--- src/rtl/bpu_upd_pkg.sv ---
// Shared types for the BTB update path.
// Event kind encoding and the packed queue entry layout.
package bpu_upd_pkg;

  typedef enum logic [1:0] {
    UPD_NONE = 2'd0,
    UPD_CLR  = 2'd1,
    UPD_MIS  = 2'd2,
    UPD_NEW  = 2'd3
  } upd_kind_e;

  localparam int UPD_KIND_W    = 2;
  localparam int UPD_TAG_LSB   = 4;
  localparam int DEF_IDX_WIDTH = 6;
  localparam int DEF_PC_WIDTH  = 32;

  // Entry layout, MSB first: {kind, idx, pc, taddr, type}
  function automatic int upd_entry_width(
    input int idx_w,
    input int pc_w
  );
    return UPD_KIND_W + idx_w + 2 * pc_w + 1;
  endfunction

  localparam int UPD_ENTRY_WIDTH =
    upd_entry_width(DEF_IDX_WIDTH, DEF_PC_WIDTH);

endpackage

--- src/rtl/btb_upd_fifo.sv ---
// In-order storage for BTB update events.
// Exposes per-slot valid/kind/tag so the top can reject duplicate NEWs.
import bpu_upd_pkg::*;

module btb_upd_fifo #(
  parameter int DEPTH     = 4,
  parameter int IDX_WIDTH = DEF_IDX_WIDTH,
  parameter int PC_WIDTH  = DEF_PC_WIDTH,
  localparam int W        = upd_entry_width(IDX_WIDTH, PC_WIDTH),
  localparam int TAG_W    = PC_WIDTH - UPD_TAG_LSB,
  localparam int PTR_W    = $clog2(DEPTH)
) (
  input  logic                   clk,
  input  logic                   rst,
  input  logic                   i_push,
  input  logic                   i_pop,
  input  logic [W-1:0]           i_wdata,
  output logic [W-1:0]           o_rdata,
  output logic                   o_full,
  output logic                   o_empty,
  output logic [DEPTH-1:0]       o_ent_vld,
  output logic [2*DEPTH-1:0]     o_ent_kind,
  output logic [TAG_W*DEPTH-1:0] o_ent_tag
);

  logic [W-1:0]   r_mem [DEPTH];
  logic [PTR_W-1:0] r_wr_ptr;
  logic [PTR_W-1:0] r_rd_ptr;
  logic [PTR_W:0]   r_cnt;
  logic [DEPTH-1:0] r_vld;

  logic w_push;
  logic w_pop;

  assign o_full  = (r_cnt == DEPTH[PTR_W:0]);
  assign o_empty = (r_cnt == '0);
  assign w_push  = i_push & ~o_full;
  assign w_pop   = i_pop & ~o_empty;
  assign o_rdata = r_mem[r_rd_ptr];

  always_ff @(posedge clk) begin
    if (w_push) begin
      r_mem[r_wr_ptr] <= i_wdata;
    end
  end

  // push and pop never address the same slot: push needs !full, pop needs !empty
  always_ff @(posedge clk) begin
    if (rst) begin
      r_wr_ptr <= '0;
      r_rd_ptr <= '0;
      r_cnt    <= '0;
      r_vld    <= '0;
    end else begin
      if (w_push) begin
        r_wr_ptr        <= r_wr_ptr + 1'b1;
        r_vld[r_wr_ptr] <= 1'b1;
      end
      if (w_pop) begin
        r_rd_ptr        <= r_rd_ptr + 1'b1;
        r_vld[r_rd_ptr] <= 1'b0;
      end
      unique case ({w_push, w_pop})
        2'b10:   r_cnt <= r_cnt + 1'b1;
        2'b01:   r_cnt <= r_cnt - 1'b1;
        default: r_cnt <= r_cnt;
      endcase
    end
  end

  assign o_ent_vld = r_vld;

  for (genvar g = 0; g < DEPTH; g++) begin : g_exp
    assign o_ent_kind[2*g +: 2] =
      r_mem[g][W-1 -: UPD_KIND_W];
    assign o_ent_tag[TAG_W*g +: TAG_W] =
      r_mem[g][2*PC_WIDTH -: TAG_W];
  end

endmodule

--- src/rtl/btb_upd_queue.sv ---
// Update stage in front of the BTB write port: filters, queues and
// issues one resolution event per cycle as single-cycle pulses.
import bpu_upd_pkg::*;

module btb_upd_queue #(
  parameter int DEPTH     = 4,
  parameter int IDX_WIDTH = DEF_IDX_WIDTH,
  parameter int PC_WIDTH  = DEF_PC_WIDTH
) (
  input  logic                 clk,
  input  logic                 rst,
  input  logic                 i_res_vld,
  output logic                 o_res_rdy,
  input  logic [1:0]           i_res_kind,
  input  logic [IDX_WIDTH-1:0] i_res_idx,
  input  logic [PC_WIDTH-1:0]  i_res_pc,
  input  logic [PC_WIDTH-1:0]  i_res_taddr,
  input  logic                 i_res_type,
  input  logic                 i_upd_hold,
  output logic                 o_btb_clr,
  output logic [IDX_WIDTH-1:0] o_btb_clr_idx,
  output logic                 o_btb_mispred,
  output logic [IDX_WIDTH-1:0] o_btb_mis_idx,
  output logic [PC_WIDTH-1:0]  o_btb_mis_taddr,
  output logic                 o_btb_new_br,
  output logic [PC_WIDTH-1:0]  o_btb_new_pc_addr,
  output logic [PC_WIDTH-1:0]  o_btb_new_taddr,
  output logic                 o_btb_new_type,
  output logic [7:0]           o_drop_cnt
);

  localparam int W     = upd_entry_width(IDX_WIDTH, PC_WIDTH);
  localparam int TAG_W = PC_WIDTH - UPD_TAG_LSB;

  logic [W-1:0]           w_wdata;
  logic [W-1:0]           w_head;
  logic                   w_full;
  logic                   w_empty;
  logic [DEPTH-1:0]       w_ent_vld;
  logic [2*DEPTH-1:0]     w_ent_kind;
  logic [TAG_W*DEPTH-1:0] w_ent_tag;

  logic             w_acc;
  logic             w_dup;
  logic             w_drop;
  logic             w_push;
  logic             w_issue;
  logic [TAG_W-1:0] w_tag;

  logic [1:0]           w_h_kind;
  logic [IDX_WIDTH-1:0] w_h_idx;
  logic [PC_WIDTH-1:0]  w_h_pc;
  logic [PC_WIDTH-1:0]  w_h_taddr;
  logic                 w_h_type;

  logic [7:0] r_drop_cnt;

  assign o_res_rdy = ~rst & ~w_full;
  assign w_acc     = i_res_vld & o_res_rdy;
  assign w_tag     = i_res_pc[PC_WIDTH-1:UPD_TAG_LSB];
  assign w_wdata   = {i_res_kind, i_res_idx, i_res_pc,
                      i_res_taddr, i_res_type};

  // the head still counts even if it pops this cycle
  always_comb begin
    w_dup = 1'b0;
    for (int i = 0; i < DEPTH; i++) begin
      if (w_ent_vld[i] &&
          w_ent_kind[2*i +: 2] == UPD_NEW &&
          w_ent_tag[TAG_W*i +: TAG_W] == w_tag) begin
        w_dup = 1'b1;
      end
    end
  end

  assign w_drop = w_acc &
                  ((i_res_kind == UPD_NONE) |
                   ((i_res_kind == UPD_NEW) & w_dup));
  assign w_push = w_acc & ~w_drop;

  assign w_issue = ~rst & ~w_empty & ~i_upd_hold;

  btb_upd_fifo #(
    .DEPTH     (DEPTH),
    .IDX_WIDTH (IDX_WIDTH),
    .PC_WIDTH  (PC_WIDTH)
  ) u_fifo (
    .clk        (clk),
    .rst        (rst),
    .i_push     (w_push),
    .i_pop      (w_issue),
    .i_wdata    (w_wdata),
    .o_rdata    (w_head),
    .o_full     (w_full),
    .o_empty    (w_empty),
    .o_ent_vld  (w_ent_vld),
    .o_ent_kind (w_ent_kind),
    .o_ent_tag  (w_ent_tag)
  );

  assign {w_h_kind, w_h_idx, w_h_pc,
          w_h_taddr, w_h_type} = w_head;

  always_comb begin
    o_btb_clr         = 1'b0;
    o_btb_clr_idx     = '0;
    o_btb_mispred     = 1'b0;
    o_btb_mis_idx     = '0;
    o_btb_mis_taddr   = '0;
    o_btb_new_br      = 1'b0;
    o_btb_new_pc_addr = '0;
    o_btb_new_taddr   = '0;
    o_btb_new_type    = 1'b0;
    if (w_issue) begin
      unique case (w_h_kind)
        UPD_CLR: begin
          o_btb_clr     = 1'b1;
          o_btb_clr_idx = w_h_idx;
        end
        UPD_MIS: begin
          o_btb_mispred   = 1'b1;
          o_btb_mis_idx   = w_h_idx;
          o_btb_mis_taddr = w_h_taddr;
        end
        UPD_NEW: begin
          o_btb_new_br      = 1'b1;
          o_btb_new_pc_addr = w_h_pc;
          o_btb_new_taddr   = w_h_taddr;
          o_btb_new_type    = w_h_type;
        end
        default: begin
        end
      endcase
    end
  end

  always_ff @(posedge clk) begin
    if (rst) begin
      r_drop_cnt <= '0;
    end else if (w_drop && r_drop_cnt != 8'hFF) begin
      r_drop_cnt <= r_drop_cnt + 8'd1;
    end
  end

  assign o_drop_cnt = r_drop_cnt;

endmodule

--- config.mk ---
export PLATFORM = ihp-sg13g2
export DESIGN_NAME = btb_upd_queue
export DESIGN_NICKNAME = d
export VERILOG_FILES = /design/src/rtl/bpu_upd_pkg.sv /design/src/rtl/btb_upd_fifo.sv /design/src/rtl/btb_upd_queue.sv
export SDC_FILE = /design/constraint.sdc
export NUM_CORES = 1
export LEC_CHECK = 0
export BUFFER_PORTS_ARGS = -buffer_cell sg13g2_buf_2
export CAP_MARGIN = 20
export CORE_MARGIN = 17
export CORE_UTILIZATION = 53
export CTS_CLUSTER_DIAMETER = 30
export DETAILED_ROUTE_END_ITERATION = 8
export PLACE_DENSITY_LB_ADDON = 0.15
export SYNTH_ARGS = -nofsm -noshare
export SYNTH_HDL_FRONTEND = slang
export SYNTH_SLANG_ARGS = --single-unit
--- constraint.sdc ---
create_clock -name clk -period 1.54 [get_ports clk]
set_clock_uncertainty 0.1 [all_clocks]
set_input_delay 0.077 -clock clk [delete_from_list [all_inputs] [get_ports clk]]
set_output_delay 0.077 -clock clk [all_outputs]
set_load 0.01 [all_outputs]
--- ihp-sg13g2_excerpts/config.mk ---
# From ihp-sg13g2/config.mk (excerpt)
# A value set with ?= is a default, which the design's own settings replace.
export DONT_USE_CELLS += \
sg13g2_lgcp_1 \
sg13g2_sighold \
sg13g2_slgcp_1 \
sg13g2_dfrbp_2
export CORE_MARGIN ?= 17.5
export PLACE_DENSITY ?= 0.65
export MIN_ROUTING_LAYER    ?= Metal2
export MAX_ROUTING_LAYER    ?= Metal5
--- ihp-sg13g2_excerpts/tech.lef ---
# From ihp-sg13g2/lef/sg13g2_tech.lef (excerpt)
LAYER Metal2
  TYPE ROUTING ;
  DIRECTION VERTICAL ;
  PITCH 0.48 ;
  WIDTH 0.20 ;
END Metal2
LAYER Metal3
  TYPE ROUTING ;
  DIRECTION HORIZONTAL ;
  PITCH 0.42 ;
  WIDTH 0.20 ;
END Metal3
LAYER Metal4
  TYPE ROUTING ;
  DIRECTION VERTICAL ;
  PITCH 0.48 ;
  WIDTH 0.20 ;
END Metal4
LAYER Metal5
  TYPE ROUTING ;
  DIRECTION HORIZONTAL ;
  PITCH 0.42 ;
  WIDTH 0.20 ;
END Metal5
# From ihp-sg13g2/lef/sg13g2_stdcell.lef (excerpt)
SITE CoreSite
  CLASS CORE ;
  SIZE 0.48 BY 3.78 ;
END CoreSite
--- ihp-sg13g2_excerpts/setRC.tcl ---
# From ihp-sg13g2/setRC.tcl (excerpt)
# Resistance in kohm and capacitance in pF, per um of wire. Final timing uses extracted values instead.
set_layer_rc -layer Metal2 -resistance 2.53519E-03 -capacitance 1.69121E-04
set_layer_rc -layer Metal3 -resistance 1.54329E-03 -capacitance 1.82832E-04
set_layer_rc -layer Metal4 -resistance 6.31424E-04 -capacitance 1.66454E-04
set_layer_rc -layer Metal5 -resistance 6.84051E-04 -capacitance 8.57431E-05
set_wire_rc -signal -resistance 2.07259E-03 -capacitance 1.73072E-04
set_wire_rc -clock -resistance 2.48603E-03 -capacitance 1.44812E-04
--- ihp-sg13g2_excerpts/cells.lib ---
/* An excerpt, not the whole library; the values are those that the flow read. Cells: for some kinds
   of gate, the type with the most total area after synthesis of run 1. Some cells of the worst
   setup path after layout of run 1 are included. Delay tables are given for some arcs of that path,
   cut to the rows and columns near its slews and loads. Where several tables fit an arc's edges,
   the slowest sets its delay; tables that set no delay on this path are left out. The other tables
   are samples, cut to their first index points. Everything else is left out. */
/* ihp-sg13g2/lib/sg13g2_stdcell_typ_1p20V_25C.lib */
library (sg13g2_stdcell_typ_1p20V_25C) {
  delay_model : table_lookup;
  capacitive_load_unit (1,pf);
  leakage_power_unit : "1pW";
  time_unit : "1ns";
  voltage_unit : "1V";
  input_threshold_pct_fall : 50;
  input_threshold_pct_rise : 50;
  nom_temperature : 25;
  nom_voltage : 1.2;
  output_threshold_pct_fall : 50;
  output_threshold_pct_rise : 50;
  slew_lower_threshold_pct_fall : 20;
  slew_lower_threshold_pct_rise : 20;
  slew_upper_threshold_pct_fall : 80;
  slew_upper_threshold_pct_rise : 80;
  operating_conditions (sg13g2_stdcell_typ_1p20V_25C) {
    process : 1;
    temperature : 25;
    voltage : 1.2;
  }
  power_lut_template (POWER_7x7ds1) {
    variable_1 : input_transition_time;
    variable_2 : total_output_net_capacitance;
  }
  lu_table_template (TIMING_DELAY_7x7ds1) {
    variable_1 : input_net_transition;
    variable_2 : total_output_net_capacitance;
  }
  power_lut_template (passive_POWER_7x1ds1) {
    variable_1 : input_transition_time;
  }
  cell (sg13g2_a22oi_1) {
    area : 10.8486;
    pin (Y) {
      direction : "output";
      function : "!((A1*A2)+(B1*B2))";
      max_capacitance : 0.3;
      timing () {
        related_pin : "A1";
        timing_sense : negative_unate;
        timing_type : combinational;
        when : "(A2 * B1)";
        cell_fall (TIMING_DELAY_7x7ds1) {
          index_1 ("0.0966, 0.174");
          index_2 ("0.001, 0.0234");
          values ( \
            "0.0760862, 0.181709", \
            "0.0964667, 0.219119" \
          );
        }
      }
    }
    pin (A1) {
      direction : "input";
      capacitance : 0.00310361;
    }
    pin (A2) {
      direction : "input";
      capacitance : 0.00309569;
    }
    pin (B1) {
      direction : "input";
      capacitance : 0.00303787;
    }
    pin (B2) {
      direction : "input";
      capacitance : 0.00301539;
    }
  }
  cell (sg13g2_buf_8) {
    area : 23.5872;
    cell_leakage_power : 692.69;
    pin (X) {
      direction : "output";
      function : "A";
      max_capacitance : 2.4;
      timing () {
        related_pin : "A";
        timing_sense : positive_unate;
        timing_type : combinational;
        cell_fall (TIMING_DELAY_7x7ds1) {
          index_1 ("0.0186, 0.0966");
          index_2 ("0.001, 0.1872");
          values ( \
            "0.0630408, 0.128584", \
            "0.100198, 0.166951" \
          );
        }
      }
    }
    pin (A) {
      direction : "input";
      capacitance : 0.00856578;
    }
  }
  cell (sg13g2_dfrbpq_1) {
    area : 48.9888;
    cell_leakage_power : 510.516;
    pin (Q) {
      direction : "output";
      function : "IQ";
      max_capacitance : 0.3;
    }
    pin (CLK) {
      direction : "input";
      capacitance : 0.00276968;
      internal_power () {
        rise_power (passive_POWER_7x1ds1) {
          index_1 ("0.0186, 0.0966, 0.174");
          values ( \
            "0.0110468, 0.0106605, 0.0106869" \
          );
        }
      }
    }
    pin (D) {
      direction : "input";
      capacitance : 0.00141962;
    }
    pin (RESET_B) {
      direction : "input";
      capacitance : 0.00508666;
    }
    ff (IQ,IQN) {
      clear : "RESET_B'";
      clocked_on : "CLK";
      next_state : "D";
    }
  }
  cell (sg13g2_dfrbpq_2) {
    area : 50.8032;
    pin (Q) {
      direction : "output";
      function : "IQ";
      max_capacitance : 0.6;
      timing () {
        related_pin : "CLK";
        timing_sense : non_unate;
        timing_type : rising_edge;
        cell_rise (TIMING_DELAY_7x7ds1) {
          index_1 ("0.0186, 0.0966, 0.174");
          index_2 ("0.001, 0.0468, 0.078");
          values ( \
            "0.167479, 0.239245, 0.282804", \
            "0.205028, 0.276785, 0.320311", \
            "0.230715, 0.302456, 0.345941" \
          );
        }
      }
    }
    pin (CLK) {
      direction : "input";
      capacitance : 0.00277906;
    }
    pin (D) {
      direction : "input";
      capacitance : 0.00142328;
    }
    pin (RESET_B) {
      direction : "input";
      capacitance : 0.00513072;
    }
    ff (IQ,IQN) {
      clear : "RESET_B'";
      clocked_on : "CLK";
      next_state : "D";
    }
  }
  cell (sg13g2_mux2_1) {
    area : 18.144;
    cell_leakage_power : 246.339;
    pin (X) {
      direction : "output";
      function : "(!S*A0)+(S*A1)";
      max_capacitance : 0.3;
      timing () {
        related_pin : "S";
        timing_sense : negative_unate;
        timing_type : combinational;
        when : "(A0 * !A1)";
        cell_rise (TIMING_DELAY_7x7ds1) {
          index_1 ("0.0186, 0.0966");
          index_2 ("0.001, 0.0234, 0.039");
          values ( \
            "0.115562, 0.184804, 0.228487", \
            "0.148863, 0.218209, 0.261906" \
          );
        }
      }
      internal_power () {
        related_pin : "S";
        rise_power (POWER_7x7ds1) {
          index_1 ("0.0186, 0.0966");
          index_2 ("0.001, 0.0234, 0.039");
          values ( \
            "0.00907677, 0.00945737, 0.00948487", \
            "0.00898543, 0.00934673, 0.00940513" \
          );
        }
      }
    }
    pin (A0) {
      direction : "input";
      capacitance : 0.00278055;
    }
    pin (A1) {
      direction : "input";
      capacitance : 0.00288461;
    }
    pin (S) {
      direction : "input";
      capacitance : 0.00505031;
    }
  }
  cell (sg13g2_nor2b_1) {
    area : 9.072;
    cell_leakage_power : 130.258;
    pin (Y) {
      direction : "output";
      function : "!(A+!B_N)";
      max_capacitance : 0.3;
    }
    pin (A) {
      direction : "input";
      capacitance : 0.00292348;
    }
    pin (B_N) {
      direction : "input";
      capacitance : 0.00226593;
    }
  }
  cell (sg13g2_nor4_2) {
    area : 21.7728;
    pin (Y) {
      direction : "output";
      function : "!(A+B+C+D)";
      max_capacitance : 0.6;
      timing () {
        related_pin : "D";
        timing_sense : negative_unate;
        timing_type : combinational;
        cell_fall (TIMING_DELAY_7x7ds1) {
          index_1 ("0.0186, 0.0966, 0.174");
          index_2 ("0.001, 0.0468, 0.078");
          values ( \
            "0.023581, 0.0761434, 0.110627", \
            "0.047281, 0.122949, 0.160202", \
            "0.0596324, 0.158041, 0.201597" \
          );
        }
      }
    }
    pin (A) {
      direction : "input";
      capacitance : 0.00575888;
    }
    pin (B) {
      direction : "input";
      capacitance : 0.00571716;
    }
    pin (C) {
      direction : "input";
      capacitance : 0.00567206;
    }
    pin (D) {
      direction : "input";
      capacitance : 0.00553397;
    }
  }
  cell (sg13g2_xnor2_1) {
    area : 14.5152;
    cell_leakage_power : 194.767;
    pin (Y) {
      direction : "output";
      function : "!(A^B)";
      max_capacitance : 0.3;
      timing () {
        related_pin : "A";
        timing_sense : non_unate;
        timing_type : combinational;
        cell_rise (TIMING_DELAY_7x7ds1) {
          index_1 ("0.0186, 0.0966");
          index_2 ("0.0234, 0.039");
          values ( \
            "0.186415, 0.276347", \
            "0.218583, 0.308879" \
          );
        }
      }
    }
    pin (A) {
      direction : "input";
      capacitance : 0.00562179;
    }
    pin (B) {
      direction : "input";
      capacitance : 0.00508831;
    }
  }
}
# Cells and area after synthesis of run 1, for the excerpt's cell types
synth_cell_usage:
  columns: ["cell_type", "n", "area_um2"]
  rows:
  - ["dfrbpq_1", 313, 15333.5]
  - ["mux2_1", 299, 5425.1]
  - ["xnor2_1", 115, 1669.2]
  - ["buf_8", 53, 1250.1]
  - ["nor2b_1", 66, 598.8]
  - ["nor4_2", 2, 43.5]
  - ["a22oi_1", 3, 32.5]
  - ["types not in the excerpt (25)", 321, 5031.3]
  - ["total", 1172, 29384.1]

# Worst setup path after layout of run 1, arc by arc
# Extracted parasitics: loads include the wires, and delays are computed at the effective capacitance, not at the whole load.
layout_launch:
  kind: "register -> register"
  launch_clk_at_ns: 0.4056
layout_path_arcs:
  columns: ["cell_type", "pins", "edges", "wire_delay_in_ns", "input_transition_ns", "load_cap_pF", "cell_delay_ns", "t_out_ns"]
  rows:
  - ["dfrbpq_2", "CLK -> Q", "rise -> rise", 0.0000, 0.0212, 0.0110, 0.1844, 0.5900]
  - ["xnor2_1", "A -> Y", "rise -> rise", 0.0002, 0.0365, 0.0260, 0.2084, 0.7987]
  - ["nand4_1", "A -> Y", "rise -> fall", 0.0010, 0.2364, 0.0150, 0.2467, 1.0464]
  - ["nor4_2", "D -> Y", "fall -> rise", 0.0003, 0.2189, 0.0114, 0.1795, 1.2263]
  - ["a22oi_1", "A1 -> Y", "rise -> fall", 0.0002, 0.1734, 0.0050, 0.1183, 1.3447]
  - ["buf_4", "A -> X", "fall -> fall", 0.0000, 0.0843, 0.0259, 0.1111, 1.4559]
  - ["a21oi_2", "A2 -> Y", "fall -> rise", 0.0009, 0.0352, 0.0252, 0.1282, 1.5850]
  - ["buf_2", "A -> X", "rise -> rise", 0.0006, 0.1378, 0.0145, 0.1275, 1.7132]
  - ["buf_1", "A -> X", "rise -> rise", 0.0002, 0.0440, 0.0083, 0.0819, 1.7953]
  - ["nor4_2", "D -> Y", "rise -> fall", 0.0001, 0.0430, 0.0217, 0.0578, 1.8532]
  - ["buf_8", "A -> X", "fall -> fall", 0.0004, 0.0712, 0.0880, 0.1165, 1.9701]
  - ["buf_8", "A -> X", "fall -> fall", 0.0044, 0.0499, 0.0540, 0.0963, 2.0707]
  - ["mux2_1", "S -> X", "fall -> rise", 0.0007, 0.0352, 0.0075, 0.1429, 2.2143]
layout_path_end:
  arrival_time_ns: 2.2144
  required_ns: 1.7254
  slack_ns: -0.4890

==> summary.txt, run 1 <==
Worst setup path
  • CP Capture Type: flop
  • Worst EP arrival: 2.21 ns
  • Crit path kind: flop to flop
  • CP required: roughly 1.7 ns
  • Crit-path max FO: 8
  • Startpoint Class: flop

Logic synthesis
  • Main area contributors after synthesis: dfrbpq_1 (52%), mux2_1 (18%), mux4_1 (9.5%)
  • Multiplexer share of the synthesized area: 27.93%
  • Mapped cell area: 29380 µm²
  • Register area share after synthesis: 52.18%
  • Compound-Gate Fraction of Synth Area: under 10%
  • Syn. warnings: 1
  • Mean Syn Cell Area: ~25 µm²
  • Seq cells post-synth: 313
  • Synth top area share: about 52%
  • Synthesized-area fraction occupied by xor and xnor cells: 5.681%
  • Most common flop cell mapped by yosys: dfrbpq_1
  • Largest family of logic cells by synthesized area: multiplexers
  • Cells after Synth: 1172
  • Synth unique cells: 32
  • Simple-Gate Fraction of Synth Area: 6.959%
  • Top post-synthesis cells by count: dfrbpq_1 (313), mux2_1 (299), xnor2_1 (115)
  • Most frequent cell after synthesis: dfrbpq_1
  • Yosys top cell by area: dfrbpq_1

GRT
  • GRT Total Usage: 11.33%
  • Overflow after GRT: 0
  • Routing usage on Metal4: 0.3247%
  • GR Util Metal2: 29.64%
  • Vias in the first global route: around 13000
  • Grt peak-use layer: Metal2
  • Metal3 Resource Use GR: around 17%
  • Antenna violations before repair: 0
  • Global-route wire length before repair: about 96000 µm
  • Pin count of the biggest net entering global routing: 17

Power
  • Sw frac: 17.92%
  • Int Pwr: 28120 µW
  • Pwr per Cell Area: 782.3 nW/µm²
  • Clock power frac: 50.1%
  • Worst vdd ir: ~17 mV
  • Combinational share of power: a little over a tenth
  • Pwr Total: 34260 µW
  • Leak: 1.130 µW
  • Flop pwr share: 39.3%
  • P_sw: 6140 µW

Die
  • Die height: 269.5 µm
  • CORE AREA: 54120 µm²
  • I/O pins: roughly 200
  • Site Rows: 61
  • Die Area: between 70000 and 80000 µm²
  • # Taps: 0
  • Die W: roughly 270 µm
  • Initial core utilization: 54.29%

Placed design
  • Pre-CTS setup slack: -0.6530 ns
  • Number of port buffers: around 200
  • HPWL after DPL: 45940 µm
  • Placer Congestion: 0.5282

Route
  • Total Wirelength: 63480 µm
  • DR iter-0 viols: approximately 530
  • Drt wl/cell: 28.80 µm
  • Vias/cell: 5.469
  • Routed vias: 12050
  • # DRC: 0
  • Detailed Routing Iterations Pass 1: 5
  • Post-DRT Antenna Nets: 0

CTS
  • Htree depth: 4
  • Worst-path clk slew: 0.02 ns
  • Root Driver: buf_8
  • CTS tree: done
  • Clock sinks: between 300 and 400
  • TritonCTS Buffers: around 110
  • Clk buf depth: 3
  • Clk Latency, worst-skew pair: 0.41 ns

Timing
  • Headroom to the max-slew limit: about 87%
  • Crit share post-route: 131.8%
  • Final setup vio count: 421
  • Min Tclk post-route: 2.029 ns
  • Setup_tns: -150.58 ns
  • RSZ-0062 raised after global routing: true
  • Max-fanout violation count: 1
  • Worst-Margin Slew: ~0.33 ns
  • Hold Fails Final Rpt: 0
  • Final Max Tran Viols: 0
  • Fmax achieved: 492.9 MHz
  • Final WS setup: -0.4890 ns

Worst hold path
  • HP Class: input pin to flop

Cells and area
  • Layout area overhead: 49.03%
  • Nets: about 2200
  • Proportion of layout cells with a drive suffix above 1: between 20% and 30%
  • ANT cells: 0

Outcome
  • Failing checks: fanout limit, setup timing
  • Status: complete, but fails checks

Flow run
  • MaxCap Viol Count: 0
registers in the layout, summed over array words and instances (netlist names), named ones only:
| signal | cells |
|---|---|
| u_fifo.o_ent_vld | 4 |
| u_fifo.r_cnt | 3 |
| u_fifo.r_mem | 292 |
| u_fifo.r_wr_ptr | 2 |
| u_fifo.r_rd_ptr | 2 |
| o_drop_cnt | 8 |
area by class of cell:
type / count / area, µm²
Multi-Input combinational cell: 734 / 12320
Timing Repair Buffer: 625 / 7189
Tie cell: 313 / 2272
Sequential cell: 313 / 15340
Inverter: 20 / 108.9
Clock inverter: 53 / 335.7
Clock buffer: 146 / 6231
Fill cell: 1801 / 10330
path summary, 6_finish.rpt:
kind,from,end,slack [ns],cells after the start
setup reg to reg,u_fifo.r_mem[0][49]$_DFFE_PP_,u_fifo.r_mem[0][9]$_DFFE_PP_,-0.49,12
hold / removal,rst,u_fifo.r_wr_ptr[0]$_SDFFE_PP0P_,0.04,4
setup / recovery,u_fifo.r_mem[0][49]$_DFFE_PP_,u_fifo.r_mem[0][9]$_DFFE_PP_,-0.49,12
hold reg to reg,u_fifo.r_rd_ptr[1]$_SDFFE_PP0P_,u_fifo.o_ent_vld[2]$_SDFF_PP0_,0.21,1
what timing repair did:
item                       CTS  global route
hold endpoints to repair   297             0
hold buffers                79             0
pin swaps                   14             5
setup endpoints to repair  421           421
setup buffers               21             3
resized for setup           73             9
power by group through the flow:
stage          sequential (µW)  clock (µW)  combinational, µW
6_report                 13500       17200               3620
5_1_grt                  13600       17700               3880
4_1_cts                  13500       17200               3600
3_5_place_dp             13500           0               3360
3_3_place_gp             13500           0               3310
2_1_floorplan            13400           0               2330
stage by stage:
stage | utilization, % | hold WS, ns | cells | cell area (µm²)
global placement | 65.02 | 0.1929 | 1905 | 35190
CTS | 80.77 | 0.01317 | 2202 | 43720
detailed placement | 65.02 | 0.1970 | 1905 | 35190
floorplan | - | 0.08405 | 1484 | 31650
finish | 80.91 | 0.03639 | 2204 | 43790
global route | 80.91 | 0.04370 | 2204 | 43790
cell usage in the layout (no fill, tap or decap), drive strengths merged:
cell type / netlist / layout
a21o: 2 / 2
nor2b: 66 / 66
nand3b: 1 / 1
and4: 1 / 1
xnor2: 115 / 115
a21oi: 10 / 10
a22oi: 3 / 3
mux2: 299 / 299
o21ai: 13 / 13
or2: 1 / 1
nand2b: 2 / 2
dfrbpq: 313 / 313
and2: 45 / 45
nand3: 9 / 9
nand4: 34 / 34
nor3: 14 / 14
dlygate4sd3: 0 / 79
nor2: 19 / 19
tiehi: 1 / 313
mux4: 73 / 73
inv: 20 / 73
nand2: 7 / 7
buf: 104 / 692
and3: 1 / 1
a221oi: 3 / 3
nor4: 16 / 16
worst max-delay path, stage by stage (launching register included):
cell	delay [ns]
dfrbpq_2	0.18
xnor2_1	0.21
nand4_1	0.25
nor4_2	0.18
a22oi_1	0.12
buf_4	0.11
a21oi_2	0.13
buf_2	0.13
buf_1	0.08
nor4_2	0.06
buf_8	0.12
buf_8	0.10
mux2_1	0.14
routing by layer:
layer   wire length [µm]  up-vias
Metal4              1853        0
Metal3             25750      249
Metal2             35870     5592
Metal1                 -     6212
Metal5                 0        -
kinds of logic after synthesis:
group	count (synthesis)
flip-flops	313
XOR/XNOR	115
multiplexers	372
buffers and inverters	124
AND/OR/NAND/NOR	216
other	1
AO/OA/AOI/OAI	31
Note: power is estimated with default switching activity, not from simulation.
==> run 2, diff against run 1 <==
==> constraint.sdc (replaced) <==
create_clock -name clk -period 1.75 [get_ports clk]
set_clock_uncertainty 0.1 [all_clocks]
set_input_delay 0.0875 -clock clk [delete_from_list [all_inputs] [get_ports clk]]
set_output_delay 0.0875 -clock clk [all_outputs]
set_load 0.01 [all_outputs]
==> run 2 against run 1 <==
Against the previous run: the run still ends with fanout limit, setup timing unresolved; sequential share of layout area up 0.39 points; worst hold slack got worse by 0.011 ns; first-iteration DRC count is 11% lower; sequential power decreased by 12%; combinational power shrank 13%; power down 16%; final area shrank 1.1%; register-to-register slack gained 0.24 ns; setup slack improved by 0.21 ns; clock power shrank 19%; global-route usage about the same.
==> summary.txt, run 2 (synthesis results as in run 1) <==
Cells and area
  • Biggest register: u_fifo.r_mem
  • Layout area overhead: 47.44%
  • Most frequent cells in the layout: tiehi (313), dfrbpq_1 (307), mux2_1 (299)
  • Final core occ: 80.05%
  • Most common cell after layout, fill and taps aside: tiehi
  • Nets: roughly 2200
  • Proportion of layout cells with a drive suffix above 1: 23.44%
  • ANT cells: 0
  • Fillers: about 1900
  • Reg area: roughly 15000 µm²
  • Final std cells w/o fill: between 2000 and 2500
  • Max reg flops: 292
  • Multi-input gate area: 12340 µm²

CTS
  • Worst-path clk slew: around 0.020 ns
  • CTS tree: done
  • Clock sinks: roughly 310
  • Htree depth: 4
  • TritonCTS Buffers: 112
  • Root Driver: buf_8
  • Clk Latency, worst-skew pair: 0.40 ns
  • Clk buf depth: 3

Die
  • CORE AREA: 54120 µm²
  • Die Area: 72610 µm²
  • I/O pins: 198
  • Die W: ~270 µm
  • Die height: 269.5 µm
  • Initial core utilization: 54.29%
  • # Taps: 0
  • Site Rows: 61

GRT
  • Vias in the first global route: 13010
  • GRT Total Usage: 11.34%
  • Overflow after GRT: 0
  • Antenna violations before repair: 0
  • Pin count of the biggest net entering global routing: 17
  • Global-route wire length before repair: 96010 µm

Timing
  • Max-fanout violation count: 1
  • Headroom to the max-slew limit: 85.89%
  • Fmax achieved: 491.7 MHz
  • Min Tclk post-route: 2.034 ns
  • Final Max Tran Viols: 0
  • Final WS setup: -0.2837 ns
  • Crit share post-route: 116.2%
  • RSZ-0062 raised after global routing: true
  • Hold Fails Final Rpt: 0
  • Worst-Margin Slew: roughly 0.35 ns
  • Final setup vio count: 313

Route
  • Drt wl/cell: 29.08 µm
  • Metal3 routed WL: between 20000 and 30000 µm
  • # DRC: 0
  • Post-DRT Antenna Nets: 0
  • Routed vias: 11900
  • Detailed Routing Iterations Pass 1: 5
  • WL Metal2: 36440 µm
  • DR iter-0 viols: around 470
  • Metal4 wire len: around 1400 µm
  • Vias/cell: 5.434
  • Total Wirelength: 63660 µm

Worst setup path
  • R2R cell count: 13
  • Worst EP arrival: 2.21 ns
  • Startpoint Class: input pin
  • Number of cells on the critical path: 16
  • Critical Path, Cell by Cell: buf_2 > dlygate4sd3_1 > buf_2 > xnor2_1 > nand4_1 > nor4_1 > a22oi_1 > buf_1 > a21oi_2 > buf_1 > nor4_2 > buf_4 > buf_8 > buf_16 > buf_8 > mux2_1
  • Crit-path max FO: 8
  • CP Capture Type: flop
  • CP bufs+invs: 9
  • CP required: between 1.5 and 2 ns
  • Crit-path max cell delay: 0.39 ns
  • Crit path max-delay family: buffers and inverters
  • Slowest-stage cell, CP: dlygate4sd3_1
  • Crit path kind: input pin to flop

Placed design
  • Placer Congestion: 0.5358
  • HPWL after DPL: 45870 µm
  • Placed insts: 1903
  • Number of port buffers: roughly 200

Power
  • Pwr per Cell Area: 667.1 nW/µm²
  • Worst vdd ir: around 38 mV
  • Leak: 1.144 µW

Worst hold path
  • Hold depth: 4
  • HP Class: input pin to flop

Outcome
  • Failing checks: fanout limit, setup timing
  • Status: complete, but fails checks

Flow run
  • MaxCap Viol Count: 0
==> run 2: cell types whose count changed in the layout (fill, tap and decap cells not counted), sizes merged <==
cell | before | now
buf | 692 | 682
dlygate4sd3 | 79 | 76
inv | 73 | 71
==> run 2: stage by stage <==
step	total power [µW]	hold slack, ns	worst slack (ns)	setup TNS (ns)	cell area, µm²
2_1_floorplan	13850	0.1166	0.1712	0	31650
3_3_place_gp	14760	0.1879	-0.4285	-75.99	35090
3_5_place_dp	14840	0.1945	-0.4713	-79.47	35090
4_1_cts	28890	-0.2171	-0.1588	-27.35	43210
5_1_grt	29620	0.01630	-0.3073	-81.64	43320
6_report	28900	0.02567	-0.2837	-65.58	43320
==> run 2: worst register-to-register path, stage by stage (launching register included) <==
cell	delay [ns]
dfrbpq_1	0.19
xnor2_1	0.10
nand4_1	0.26
nor4_1	0.20
a22oi_1	0.21
buf_1	0.13
a21oi_2	0.08
buf_1	0.10
nor4_2	0.05
buf_4	0.11
buf_8	0.08
buf_16	0.08
buf_8	0.07
mux2_1	0.12
==> run 2: what timing repair did <==
item | in CTS | in global routing
hold endpoints to repair | 286 | 4
hold buffers | 75 | 1
setup buffers | 24 | 5
pin swaps | 28 | 8
setup endpoints to repair | 417 | 414
resized for setup | 105 | 8
==> run 2: final timing paths <==
check                                  startpoint                        endpoint  slack (ns)
setup / recovery                     i_res_pc[14]    u_fifo.r_mem[1][3]$_DFFE_PP_       -0.28
hold / removal                       i_res_pc[11]   u_fifo.r_mem[1][44]$_DFFE_PP_        0.03
setup reg to reg    u_fifo.r_mem[2][41]$_DFFE_PP_    u_fifo.r_mem[1][3]$_DFFE_PP_       -0.25
hold reg to reg   u_fifo.r_rd_ptr[1]$_SDFFE_PP0P_  u_fifo.o_ent_vld[2]$_SDFF_PP0_        0.20
==> run 2: power breakdown <==
part	switching (µW)	internal [µW]	total (µW)
Sequential	500	11400	11900
Clock	3550	10300	13900
Combinational	1220	1930	3160
==> run 2: layout make-up <==
type / count / area share, %
repair buffers: 624 / 16.81
clock inverters: 51 / 0.8669
clock buffers: 134 / 12.92
multi-input cells: 734 / 28.48
tie cells: 313 / 5.243
inverters: 20 / 0.2513
flip-flops and latches: 313 / 35.42
==> run 2: per-layer routing <==
metal	up-vias	part of all wire, %	GRT usage (%)
Metal5	-	0	0
Metal4	0	2.2	0.2125
Metal3	207	41	16.63
Metal2	5485	57	29.94
Metal1	6204	-	-
==> run 3, diff against run 2 <==
--- a/config.mk
+++ b/config.mk
@@ -7,7 +7,6 @@
 export LEC_CHECK = 0
 export BUFFER_PORTS_ARGS = -buffer_cell sg13g2_buf_2
 export CAP_MARGIN = 20
-export CORE_MARGIN = 17
 export CORE_UTILIZATION = 53
 export CTS_CLUSTER_DIAMETER = 30
 export DETAILED_ROUTE_END_ITERATION = 8
==> run 3 against run 2 <==
Against the previous run: worst hold slack worse by 0.078 ns; maximum frequency rose by 3.7%; largest power group unchanged; register-to-register slack gained 0.05 ns; non-clock buffer count down 7; cell count is 0.41% lower; the flow finishes with violations (hold timing, fanout limit, setup timing); final area is 2.9% higher; clock power fell by 4%; sequential power barely moved; sequential share of layout area shrank 1.0 points; largest cell class unchanged.
==> summary.txt, run 3 (synthesis results as in run 1) <==
Route
  • Detailed Routing Iterations Pass 1: 4
  • Total Wirelength: 64800 µm
  • Drt wl/cell: 29.72 µm
  • Routed vias: 11950
  • # DRC: 0
  • Vias/cell: 5.479
  • Post-DRT Antenna Nets: 0
  • DR iter-0 viols: 581

Timing
  • Final WS setup: -0.2111 ns
  • Hold Fails Final Rpt: 4
  • Final Max Tran Viols: 0
  • Worst-Margin Slew: 0.3675 ns
  • Headroom to the max-slew limit: around 85%
  • Fmax achieved: 509.9 MHz
  • Max-fanout violation count: 1
  • Final setup vio count: about 310
  • Min Tclk post-route: 1.961 ns
  • RSZ-0062 raised after global routing: true
  • Setup_tns: -47.45 ns
  • Crit share post-route: 112.1%
  • Hold WS: -0.05253 ns

Worst setup path
  • Critical Path, Cell by Cell: buf_2 > dlygate4sd3_1 > buf_1 > xnor2_1 > nand4_1 > nor4_1 > a22oi_1 > buf_4 > a21o_2 > nand4_1 > buf_8 > buf_1 > mux2_1
  • Worst EP arrival: roughly 2.1 ns
  • Crit-path max FO: 5
  • CP required: roughly 1.9 ns
  • Crit path kind: input pin to flop
  • CP Capture Type: flop
  • Crit-path max cell delay: 0.40 ns
  • Startpoint Class: input pin
  • Slowest-stage cell, CP: dlygate4sd3_1

Cells and area
  • Final Cell Area: 44590 µm²
  • Most common cell after layout, fill and taps aside: tiehi
  • Most frequent cells in the layout: tiehi (313), dfrbpq_1 (308), mux2_1 (299)
  • Max reg flops: 292
  • Proportion of layout cells with a drive suffix above 1: 26.42%
  • Final core occ: 82.22%
  • Nets: between 2000 and 2500
  • ANT cells: 0
  • Biggest register: u_fifo.r_mem
  • Layout area overhead: 51.75%

Power
  • Flop pwr share: 41.5%
  • P_sw: between 5000 and 6000 µW
  • Worst vdd ir: 14.04 mV
  • Pwr per Cell Area: 642.3 nW/µm²
  • Sw frac: 18.32%
  • Combinational share of power: a little under an eighth
  • Int Pwr: 23390 µW
  • Leak: 1.115 µW
  • Clock power frac: 46.8%

Die
  • Site Rows: 61
  • I/O pins: a little under 200
  • # Taps: 0
  • Die W: about 270 µm
  • Die height: 270.5 µm
  • Initial core utilization: 54.18%
  • CORE AREA: 54230 µm²
  • Die Area: 73150 µm²

Worst hold path
  • HP Class: input pin to flop

Outcome
  • Status: complete, but fails checks
  • Failing checks: hold timing, fanout limit, setup timing

Placed design
  • HPWL after DPL: 44810 µm
  • Number of port buffers: 197
  • Pre-CTS setup slack: -0.3487 ns
  • Placer Congestion: 0.5223
  • Dpl cell area: between 30000 and 40000 µm²

CTS
  • Cts hold-fix bufs: slightly below 80
  • Htree depth: 4
  • Worst-path clk slew: 0.02 ns
  • Clk buf depth: 3
  • Root Driver: buf_8
  • TritonCTS Buffers: about 110
  • Clk Latency, worst-skew pair: approximately 0.40 ns
  • CTS tree: done
  • Clock sinks: roughly 310

GRT
  • Vias in the first global route: roughly 13000
  • Antenna violations before repair: 0
  • Pin count of the biggest net entering global routing: 17
  • Global-route wire length before repair: 94650 µm
  • Routing usage on Metal4: 0.1757%
  • GRT Total Usage: 11.11%
  • Overflow after GRT: 0
  • Grt peak-use layer: Metal2
  • Metal3 Resource Use GR: 16.50%
  • GR Util Metal2: between 20% and 30%

Flow run
  • MaxCap Viol Count: 0
[run 3: layer usage]
metal	wire, µm	part of all wire [%]	vias up
Metal5	70	0.11	-
Metal4	1304	2.0	5
Metal3	25760	40	197
Metal2	37660	58	5570
Metal1	-	-	6173
[run 3: path summary, 6_finish.rpt]
path,slack (ns),cells past startpoint,start,end
setup / recovery,-0.21,13,i_res_pc[16],u_fifo.r_mem[0][62]$_DFFE_PP_
hold / removal,-0.05,3,i_res_pc[13],u_fifo.r_mem[1][46]$_DFFE_PP_
setup reg to reg,-0.20,10,u_fifo.r_mem[0][49]$_DFFE_PP_,u_fifo.r_mem[0][62]$_DFFE_PP_
hold reg to reg,0.19,2,u_fifo.o_ent_vld[1]$_SDFF_PP0_,u_fifo.o_ent_vld[1]$_SDFF_PP0_
[run 3: critical path: cells and delay by family]
family	cells	cell delay [ns]
muxes	1	0.16
and+or+nand+nor	3	0.58
buffers and inverters	6	0.93
AOI/OAI and AO/OA	2	0.27
xor gates and xnor gates	1	0.10
[run 3: what timing repair did]
action	CTS	global route
setup endpoints to repair	421	420
pin swaps	24	10
gates cloned	0	0
hold endpoints to repair	293	4
setup buffers	20	25
gates resized for setup	127	122
[run 3: power by group through the flow]
stage               sequential [µW]  clock [µW]  combinational, µW
floorplan                     11800           0               2050
global placement              11900           0               2860
detailed placement            11900           0               2900
CTS                           11900       13400               3150
global route                  12000       13800               3600
finish                        11900       13400               3360
[run 3: cell type report]
type | count | area [µm²]
Timing Repair Buffer | 617 | 8559
Tie cell | 313 | 2272
Fill cell | 1745 | 9642
Sequential cell | 313 | 15340
Clock inverter | 59 | 413.7
Inverter | 20 | 121.6
Clock buffer | 124 | 5363
Multi-Input combinational cell | 734 | 12520
[run 3: per-stage QoR]
stage          total power [µW]  instances
6_report                  28640       2180
5_1_grt                   29380       2180
4_1_cts                   28440       2158
3_5_place_dp              14810       1882
3_3_place_gp              14730       1882
2_1_floorplan             13850       1484
